==> config.mk <==
export PLATFORM = asap7
export DESIGN_NAME = pwm_ramp_ctrl
export DESIGN_NICKNAME = d
export VERILOG_FILES = /design/src/rtl/pwm_pkg.sv /design/src/rtl/pwm_frame_cnt.sv /design/src/rtl/pwm_ramp_ctrl.sv
export SDC_FILE = /design/constraint.sdc
export NUM_CORES = 1
export LEC_CHECK = 0
export BUFFER_PORTS_ARGS = -buffer_cell BUFx3_ASAP7_75t_R
export CAP_MARGIN = 15
export CORE_ASPECT_RATIO = 1.75
export CORE_MARGIN = 0.5
export CORE_UTILIZATION = 55
export CORNER = WC
export DETAILED_ROUTE_END_ITERATION = 12
export MAX_ROUTING_LAYER = M5
export PLACE_DENSITY = 0.87
export SLEW_MARGIN = 25
export SYNTH_ARGS = -nofsm -noshare
export SYNTH_HDL_FRONTEND = slang
export SYNTH_SLANG_ARGS = --single-unit
==> constraint.sdc <==
# times in ps, capacitances in fF
create_clock -name clk_in -period 1080 [get_ports clk_in]
set_clock_uncertainty 15 [all_clocks]
set_input_delay 108 -clock clk_in [delete_from_list [all_inputs] [get_ports clk_in]]
set_output_delay 108 -clock clk_in [all_outputs]
set_load 5 [all_outputs]
==> src/rtl/pwm_pkg.sv <==
// Shared constants and FSM state type for the pwm block family.
package pwm_pkg;

  localparam int unsigned DEF_DUTY_W = 4;
  localparam int unsigned DEF_STEP_W = 4;
  localparam int unsigned FRAME_LAST = (1 << DEF_DUTY_W) - 1;

  typedef enum logic [1:0] {
    ST_IDLE = 2'd0,
    ST_RAMP = 2'd1,
    ST_DONE = 2'd2
  } ramp_state_e;

  // Last count value of a frame for a counter of width w.
  function automatic int unsigned frame_last(input int unsigned w);
    return (1 << w) - 1;
  endfunction

endpackage

==> src/rtl/pwm_frame_cnt.sv <==
// Free-running frame counter; frame_end_out is high on the last cycle of each frame.
module pwm_frame_cnt
  import pwm_pkg::*;
#(
  parameter int unsigned W = DEF_DUTY_W
) (
  input  logic clk_in,
  input  logic rst_n_in,
  output logic frame_end_out
);

  localparam logic [W-1:0] PRE_LAST = W'(frame_last(W) - 1);

  logic [W-1:0] count;

  // frame_end is registered one count early so it lines up with count == last.
  always_ff @(posedge clk_in or negedge rst_n_in) begin
    if (!rst_n_in) begin
      count         <= '0;
      frame_end_out <= 1'b0;
    end else begin
      count         <= count + W'(1);
      frame_end_out <= (count == PRE_LAST);
    end
  end

endmodule

==> src/rtl/pwm_ramp_ctrl.sv <==
// Steps the pwm duty one LSB per N frames toward a target, changing only at frame boundaries.
// Optional abort input is enabled with `define PWM_RAMP_ABORT_EN.
module pwm_ramp_ctrl
  import pwm_pkg::*;
#(
  parameter int unsigned DUTY_W = DEF_DUTY_W,
  parameter int unsigned STEP_W = DEF_STEP_W
) (
  input  logic              clk_in,
  input  logic              rst_n_in,
  input  logic              start_in,
  input  logic [DUTY_W-1:0] target_in,
  input  logic [STEP_W-1:0] step_frames_in,
`ifdef PWM_RAMP_ABORT_EN
  input  logic              abort_in,
`endif
  output logic              start_ready_out,
  output logic [DUTY_W-1:0] duty_out,
  output logic              frame_end_out,
  output logic              busy_out,
  output logic              done_out
);

  localparam int unsigned SC_W = STEP_W + 1;

  ramp_state_e       state_q, state_d;
  logic [DUTY_W-1:0] duty_d, target_q, target_d, duty_step;
  logic [STEP_W-1:0] step_q, step_d, step_cnt_q, step_cnt_d;
  logic [SC_W-1:0]   step_eff, step_cnt_inc;

  pwm_frame_cnt #(.W(DUTY_W)) u_frame_cnt (
    .clk_in       (clk_in),
    .rst_n_in     (rst_n_in),
    .frame_end_out(frame_end_out)
  );

  // Next-state and datapath; a step of 0 behaves as 1.
  always_comb begin
    state_d      = state_q;
    duty_d       = duty_out;
    target_d     = target_q;
    step_d       = step_q;
    step_cnt_d   = step_cnt_q;
    step_eff     = (step_q == '0) ? SC_W'(1) : {1'b0, step_q};
    step_cnt_inc = {1'b0, step_cnt_q} + SC_W'(1);
    duty_step    = (target_q > duty_out) ? duty_out + DUTY_W'(1) : duty_out - DUTY_W'(1);

    unique case (state_q)
      ST_IDLE: begin
        if (start_in) begin
          target_d   = target_in;
          step_d     = step_frames_in;
          step_cnt_d = '0;
          state_d    = (target_in == duty_out) ? ST_DONE : ST_RAMP;
        end
      end
      ST_RAMP: begin
        if (frame_end_out) begin
          if (step_cnt_inc >= step_eff) begin
            duty_d     = duty_step;
            step_cnt_d = '0;
            if (duty_step == target_q) state_d = ST_DONE;
          end else begin
            step_cnt_d = step_cnt_inc[STEP_W-1:0];
          end
        end
      end
      ST_DONE: state_d = ST_IDLE;
      default: state_d = ST_IDLE;
    endcase

`ifdef PWM_RAMP_ABORT_EN
    // Abort wins over a step update landing on the same edge.
    if ((state_q == ST_RAMP) && abort_in) begin
      duty_d     = '0;
      step_cnt_d = '0;
      state_d    = ST_IDLE;
    end
`endif
  end

  // State, datapath and registered status outputs derived from the next state.
  always_ff @(posedge clk_in or negedge rst_n_in) begin
    if (!rst_n_in) begin
      state_q         <= ST_IDLE;
      duty_out        <= '0;
      target_q        <= '0;
      step_q          <= '0;
      step_cnt_q      <= '0;
      start_ready_out <= 1'b1;
      busy_out        <= 1'b0;
      done_out        <= 1'b0;
    end else begin
      state_q         <= state_d;
      duty_out        <= duty_d;
      target_q        <= target_d;
      step_q          <= step_d;
      step_cnt_q      <= step_cnt_d;
      start_ready_out <= (state_d == ST_IDLE);
      busy_out        <= (state_d != ST_IDLE);
      done_out        <= (state_d == ST_DONE);
    end
  end

endmodule

* Word level (Yosys, flattened, before mapping)
Index checks and enable logic that the tools add are counted.
** Storage, ports and cells
- Bits in registers :: 26
- Output and inout bits :: 8
- Input bits :: 11
** Cells by class
- Eq/ne operators :: 7
- Reductions and logical operators :: 8
- Muxes and demuxes :: 12
- Magnitude comparators :: 2
- Add/sub/neg operators :: 4
** Operators with widths (count)
- 4-bit two-way mux :: 5
- 2-bit two-way mux :: 5
- 4-bit by 1-bit adder with 4-bit output (second input constant) :: 2
- 4-bit equality test :: 2
- 4-bit case mux with 2 select lines :: 1
- 3-bit AND reduction :: 2
- 4-bit by 1-bit adder with 5-bit output (second input constant) :: 1
- 5-bit by 4-bit greater-or-equal comparator with 1-bit output :: 1
- 4-bit equality test (second input constant) :: 1
- 4-bit > comparator :: 1
- 2-bit zero test :: 2
- 4-bit zero test :: 1
- 2-bit case mux with 2 select lines :: 1
- 2-bit nonzero test :: 2
- 4-bit by 1-bit subtractor with 4-bit output (second input constant) :: 1
- 2-bit by 1-bit equality test with 1-bit output (second input constant) :: 1
- 2-bit equality test (second input constant) :: 1
- 2-bit by 1-bit != test with 1-bit output (second input constant) :: 1
- 2-bit != test (second input constant) :: 1
- 2-bit AND reduction :: 1

* Logic depth before layout (Yosys ltp)
Gate-level depths: netlist of run 1.
- Depth after elaboration :: 8
- Mapped depth :: 9
- Gate-level depth less buffers :: 9

* Cells and area by module
From an unflattened synthesis of run 1, not the netlist that was laid out.
** Unflattened totals
- Cell total of the unflattened synthesis :: 158
- Area, all modules :: 22.380 um^2
** By module, submodules not included
- pwm_ramp_ctrl :: times used 1, area each 19.552 um^2, cells an instance 143
- pwm_frame_cnt :: times used 1, area each 2.829 um^2, cells an instance 15

* Least setup slack after synthesis of run 1
Ideal clock, no wire load.
- Path kind :: register to register
- From :: register duty_out[1]
- To :: register done_out
- Slack :: 448.5 ps
- Library setup time :: 36.8 ps
- Required time :: 1028.2 ps
- Data arrival time :: 579.7 ps
- Clock period less this slack :: 631.5 ps
- Cell stages (with the launch flop) :: 10
- Cell sequence :: DFFASRHQNx1 BUFx4f OA211x2 AOI211x1 NOR2x1 FAx1 XOR2x2 NAND2x1 OR4x1 OAI21x1
** On the way
- Word-level cells in the longest chain between the ends :: 8
- Elaborated cells on any way between the ends :: 13
** Ends and longest elaborated chain
- from (decl) :: line pwm_ramp_ctrl.sv:18 : output logic [DUTY_W-1:0] duty_out,
- from (signal assigned) :: line pwm_ramp_ctrl.sv:95 : duty_out <= duty_d;
- 4-bit by 1-bit subtractor with 4-bit output, or another cell as far along :: line pwm_ramp_ctrl.sv:46 : duty_step = (target_q > duty_out) ? duty_out + DUTY_W'(1) : duty_out - DUTY_W'(1);
- 4-bit two-way mux (*) :: line pwm_ramp_ctrl.sv:46
- named net duty_step[1] :: line pwm_ramp_ctrl.sv:27 : logic [DUTY_W-1:0] duty_d, target_q, target_d, duty_step;
- 4-bit equality test (*) :: line pwm_ramp_ctrl.sv:62 : if (duty_step == target_q) state_d = ST_DONE;
- 2-bit two-way mux (*) :: line pwm_ramp_ctrl.sv:62
- 2-bit two-way mux (*) :: line pwm_ramp_ctrl.sv:59 : if (step_cnt_inc >= step_eff) begin
- 2-bit two-way mux (*) :: line pwm_ramp_ctrl.sv:58 : if (frame_end_out) begin
- 2-bit case mux with 2 select lines (*) :: line pwm_ramp_ctrl.sv:48 : unique case (state_q)
- named net state_d[1] :: line pwm_ramp_ctrl.sv:26 : ramp_state_e state_q, state_d;
- 2-bit equality test (*) :: line pwm_ramp_ctrl.sv:101 : done_out <= (state_d == ST_DONE);
- to (signal assigned) :: line pwm_ramp_ctrl.sv:101
- to (decl) :: line pwm_ramp_ctrl.sv:21 : output logic done_out
The timed path passes the listed nets; every way through them passes the cells marked *.
A chain may end at the register's enable or synchronous reset.

* Worst setup path after layout of run 1
Ends and elaborated chain as after synthesis.

==> impl_metrics.ini, run 1 <==
[clock_network]
cts_num_sinks = 25
cts_tree = done
htreeDepth = 1
insertion_delay_ps = 74
clkTransAtPathRegs_ps = 65
root_buffer = BUFx2
cts_made_buffers = 3
cts_setup_buffers = 0
cts_resized = 0
clockBufferDepth = 2
ctsHoldBuffers = 0

[synthesis]
avgSynthCellArea_um2 = 0.1414
synth_largest_area_cell = DFFASRHQNx1
synthDistinctLibCells = 37
ys_seq_area_share_pct = 39.20
synth_async_sr_flop_share_pct = 100.0
ys_warn_count = 1
synth_top_area_share_pct = 39.20
synthesis.area_um2 = 24.17
ys_ff_latch = 25
synth_common_cells = DFFASRHQNx1 (25), AO21x1 (19), INVx1 (18)
synth_cells = 171
ys.flop_type = DFFASRHQNx1
post-synth-top-count-cell = DFFASRHQNx1
synth.area.top_cells = DFFASRHQNx1 (39%), AO21x1 (6.9%), XOR2x2 (6.6%), AND2x2 (4.3%), OA21x2 (3.8%)

[floorplanning]
core_area_um2 = 42.92
start_util_pct = 56.32
dieArea_um2 = 58.72
std_cell_rows = 32
io_pins = 19
die_width_um = 6.011
fp.dieH_um = 9.769

[layout]
area_growth_pct = 16.71
nFillCells = 237
fin_nets = 225
antenna_cells = 0
regArea_um2 = 9.477
drive_above_1_share_pct = 33.65
final_core_util_pct = 65.73
multiInputGateArea_um2 = 12.87

[grt]
grt_pass1_wl_um = 691
grt_usage_pct = 12.03
grt_max_degree = 26
overflow = 0
grt_pass1_vias = 1571

[setup_path]
end_kind = register
path_max_fanout = 12
critical_path_class = reg2reg
path_cells = OA211x2, AOI211x1, NOR2x1, FAx1, XOR2x2, NAND2x1, OR4x1, OAI21x1
cpLargestDelayFamily = compound AO/OA/AOI/OAI gates
critical_path_buf_inv_count = 0
crit_arrival_ps = 734
cp.required_ps = 1120
cpPeakStageDelay_ps = 171
start_kind = register
slowest_stage = DFFASRHQNx1

[pwr]
total_power_uw = 115.1
powerDensity_nw_per_um2 = 4078
leakage_uw = 0.2838
ir_drop_mv = 1.611

[drt]
drt_iter0_markers = 78
drt-wirelength-per-cell_um = 1.476
drt_pre_antenna_iters = 3
vias = 1635
drcViolationCount = 0
drt_wl_total_um = 406
viasPerCell = 5.945
antenna_left = 0

[timing]
worst_pin_slew_ps = 173.9
finalMaxSlewViolations = 0
setup_viol = 0
fin_crit_ps = 694.1
rsz0062_at_grt = false
fmax_mhz = 1441
period_share_pct = 64.27
report.final.hold_viol_count = 0
finalSetupTns_ps = 0
relSlewSlack_pct = 45.66

[placed_design]
dpl.hpwl_um = 318
place.gp.congestion = 0.5312
port_buffers = 18

[flow_run]
cap_violations = 0

[outcome]
status = finished clean

[worst_hold_path]
timing.hold.worst.class = in2async
## through the flow
step / cells / area [µm²] / hold slack (ps) / setup WS, ps
after global routing: 275 / 28.21 / 13.66 / 369.9
after detailed placement: 271 / 27.91 / 81.86 / 391.8
after CTS: 275 / 28.21 / 15.58 / 389.5
after floorplan: 195 / 25.22 / 50.16 / 448.5
after global placement: 271 / 27.91 / 80.40 / 407.0
final: 275 / 28.21 / 15.82 / 385.9
## path summary, 6_finish.rpt
path	from	end	slack [ps]	cells after the start
hold reg to reg	u_frame_cnt.count[0]$_DFF_PN0_	u_frame_cnt.count[0]$_DFF_PN0_	79	0
min in group clk_in	step_frames_in[0]	step_q[0]$_DFFE_PN0P_	33	2
hold / removal	rst_n_in	target_q[2]$_DFFE_PN0P_	16	1
max in group asynchronous	rst_n_in	start_ready_out$_DFF_PN1_	965	1
setup reg to reg	duty_out[1]$_DFFE_PN0P_	done_out$_DFF_PN0_	386	8
setup / recovery	duty_out[1]$_DFFE_PN0P_	done_out$_DFF_PN0_	386	8
## power breakdown
part / total (µW) / internal [µW] / leakage (µW) / switching (µW)
Sequential: 37.5 / 27.1 / 0.0556 / 10.3
Combinational: 68.4 / 36.1 / 0.224 / 32.1
Clock: 9.16 / 2.67 / 0.00424 / 6.49
Total: 115 / 65.9 / 0.284 / 48.9
## cell usage in the layout, fill, tap and decap left out, drive strengths merged
cell type and count:
AND2 13, AND3 8, AND4 1, AND5 1, AO21 19, AO22 2
AO221 2, AO32 1, AOI21 2, AOI211 1, AOI22 1, BUF 21
DFFASRHQN 25, FA 2, INV 23, NAND2 10, NOR2 8, NOR3 1
OA21 9, OA211 6, OA22 1, OAI21 5, OR3 5, OR4 5
TIEHI 25, XNOR2 4, XOR2 10
## final cells by class
type | instances | area share [%]
Multi-Input combinational cell | 117 | 45.63
Timing Repair Buffer | 18 | 5.581
Tap cell | 64 | 6.615
Clock inverter | 1 | 0.3101
Sequential cell | 25 | 33.59
Tie cell | 25 | 3.876
Inverter | 22 | 3.618
Clock buffer | 3 | 0.7752
## state kept, by name, summed over array words and instances (netlist names)
signal,cells
step_q,4
u_frame_cnt.frame_end_out,1
u_frame_cnt.count,4
step_cnt_q,4
target_q,4
state_q,1
busy_out,1
done_out,1
duty_out,4
start_ready_out,1
## cells by family after synthesis
logic type	share of synthesized area, %
flip-flops	39.20
AND/OR/NAND/NOR	20.39
adder cells (fa/ha/maj)	1.689
AO/OA/AOI/OAI	21.77
buffers and inverters	7.358
other	0.1809
XOR/XNOR	9.409
## per-layer routing
| metal | GRT usage (%) | routed length [µm] |
|---|---|---|
| M7 | - | 0 |
| M6 | - | 0 |
| M5 | 3.298 | 12 |
| M4 | 1.557 | 26 |
| M3 | 20.96 | 236 |
| M2 | 18.67 | 130 |
Power figures use the tool's default switching activity.
==> run 2, diff against run 1 <==
- CORE_UTILIZATION: 55 -> 53
- clock period: 1080 -> 555 ps (I/O delays scaled with it)
==> run 2 against run 1 <==
  * The run now ends with negative setup slack unresolved
  * Wire length is 9.9% higher
  * Via count grew 9.7%
  * Largest power group unchanged
  * Combinational power up 150%
  * Global-route usage increased by 0.52 points
  * Critical path type unchanged
  * Hold slack got worse by 10 ps
  * Largest cell class unchanged
  * Non-clock buffer count grew 33
  * Register-to-register slack got worse by 400 ps
==> impl_metrics.ini, run 2 (synthesized netlist as in run 1, its figures left out) <==
[setup_path]
path_cells = OA211x2, AOI211x1, NOR2x1, FAx1, XOR2x2, NAND2x1, OR4x1, OAI21x1
crit_arrival_ps = 610
reg2regPathDepth = 8
start_kind = register
path_max_fanout = 6
r2r-end = done_out$_DFF_PN0_
cp.required_ps = 595
critical_path_class = reg2reg
cpPeakStageDelay_ps = 131
reg2reg_from = duty_out[2]$_DFFE_PN0P_
slowest_stage = DFFASRHQNx1
rrSetupSlack_ps = -14
end_kind = register

[grt]
overflow = 0
grt_usage_pct = 12.56
grt_max_degree = 25
grt_pass1_wl_um = 735
grt_pass1_vias = 1739

[layout]
final_cell_area_um2 = 30.73
final_common_cell = BUFx2
layout_common_cells = BUFx2 (36), DFFASRHQNx1 (25), TIEHIx1 (25), AO21x1 (19)
drive_above_1_share_pct = 42.62
area_growth_pct = 27.14
antenna_cells = 0
nFillCells = 243
fin_nets = 258

[pwr]
total_power_uw = 253.9
leakage_uw = 0.3219
powerDensity_nw_per_um2 = 8261
ir_drop_mv = 3.799

[timing]
fmax_mhz = 1757
finalMaxSlewViolations = 0
rsz0062_at_grt = true
worst_pin_slew_ps = 168.9
fin_ws_ps = -14.19
relSlewSlack_pct = 47.21
setup_viol = 2
finalSetupTns_ps = -22.08
period_share_pct = 102.6
report.final.hold_viol_count = 0
fin_crit_ps = 569.2

[floorplanning]
start_util_pct = 55.71
std_cell_rows = 32
die_width_um = 6.105
io_pins = 19
fp.dieH_um = 9.934
core_area_um2 = 43.39
dieArea_um2 = 60.65

[drt]
drt_pre_antenna_iters = 5
vias = 1794
antenna_left = 0
viasPerCell = 5.825
drt_wl_total_um = 446
drt-wirelength-per-cell_um = 1.448
drcViolationCount = 0
drt_iter0_markers = 33

[worst_hold_path]
timing.hold.worst.class = in2reg
worstHoldStart = step_frames_in[3]
hold_depth = 4
min_to = step_q[3]$_DFFE_PN0P_

[flow_run]
cap_violations = 0

[clock_network]
clockBufferDepth = 2
htreeDepth = 1
cts_made_buffers = 3
cts_tree = done
cts_num_sinks = 25
cts_resized = 0
clkTransAtPathRegs_ps = 67
insertion_delay_ps = 74
root_buffer = BUFx2

[placed_design]
place_ws_ps = -1.057
port_buffers = 18
place.gp.congestion = 0.5848
postPlaceCellArea_um2 = 29.51
dpl.hpwl_um = 340.9

[outcome]
status = finished with violations
violations = negative setup slack
## run 2: cell type report
cell class	instances	area (µm²)	area share, %
clock buffers	4	0.4228	1.376
inverters	22	1.021	3.321
flip-flops and latches	25	9.477	30.83
repair buffers	51	3.980	12.95
tie cells	25	1.094	3.558
multi-input cells	117	12.87	41.89
well taps	64	1.866	6.072
## run 2: per-stage QoR
| step | hold slack [ps] | utilization [%] | cells |
|---|---|---|---|
| after CTS | 5.913 | 70.50 | 306 |
| final | 5.832 | 70.83 | 308 |
| after global routing | 4.123 | 70.83 | 308 |
| after floorplan | -2.342 | - | 195 |
| after global placement | 61.73 | 68.01 | 293 |
| after detailed placement | 62.28 | 68.01 | 293 |
## run 2: per-layer routing
metal  share of wire [%]  GRT usage (%)  up-vias  wire length [µm]
M7                     0              -        -                 0
M6                     0              -        0                 0
M5                   3.8          3.706        0                17
M4                   6.7         0.6579       13                30
M3                    60          23.11      101               266
M2                    29          18.44      989               131
M1                     -              -      691                 -
## run 2: where the power goes
group          total [µW]  leakage (µW)  switching, µW  internal, µW
clock network        23.0       0.00707           12.7          10.3
registers            62.2        0.0556           9.46          52.7
logic                 169         0.259           80.3          88.2
## run 2: worst max-delay path: cells and delay by family, from the launching register on
kind,cells,cell delay [ps]
simple gates,3,110
xor+xnor,1,66
compound gates,3,120
fa+ha+maj,1,106
flops,1,131
## run 2: how the worst max path moves through the flow
stage	slack [ps]	endpoint	from	cells after the start
after CTS	-6	done_out$_DFF_PN0_	duty_out[2]$_DFFE_PN0P_	8
after global routing	-29	done_out$_DFF_PN0_	duty_out[2]$_DFFE_PN0P_	8
after detailed placement	-1	done_out$_DFF_PN0_	duty_out[2]$_DFFE_PN0P_	8
after floorplan	-69	done_out$_DFF_PN0_	duty_out[1]$_DFFE_PN0P_	9
after global placement	12	done_out$_DFF_PN0_	duty_out[2]$_DFFE_PN0P_	8
final	-14	done_out$_DFF_PN0_	duty_out[2]$_DFFE_PN0P_	8
## run 2: timing repair
| item | CTS | global route |
|---|---|---|
| endpoints found under the setup margin | 1 | 2 |
| setup buffers | 0 | 2 |
| pin swaps | 0 | 1 |
| hold endpoints to repair | 30 | 0 |
| hold buffers | 9 | 0 |
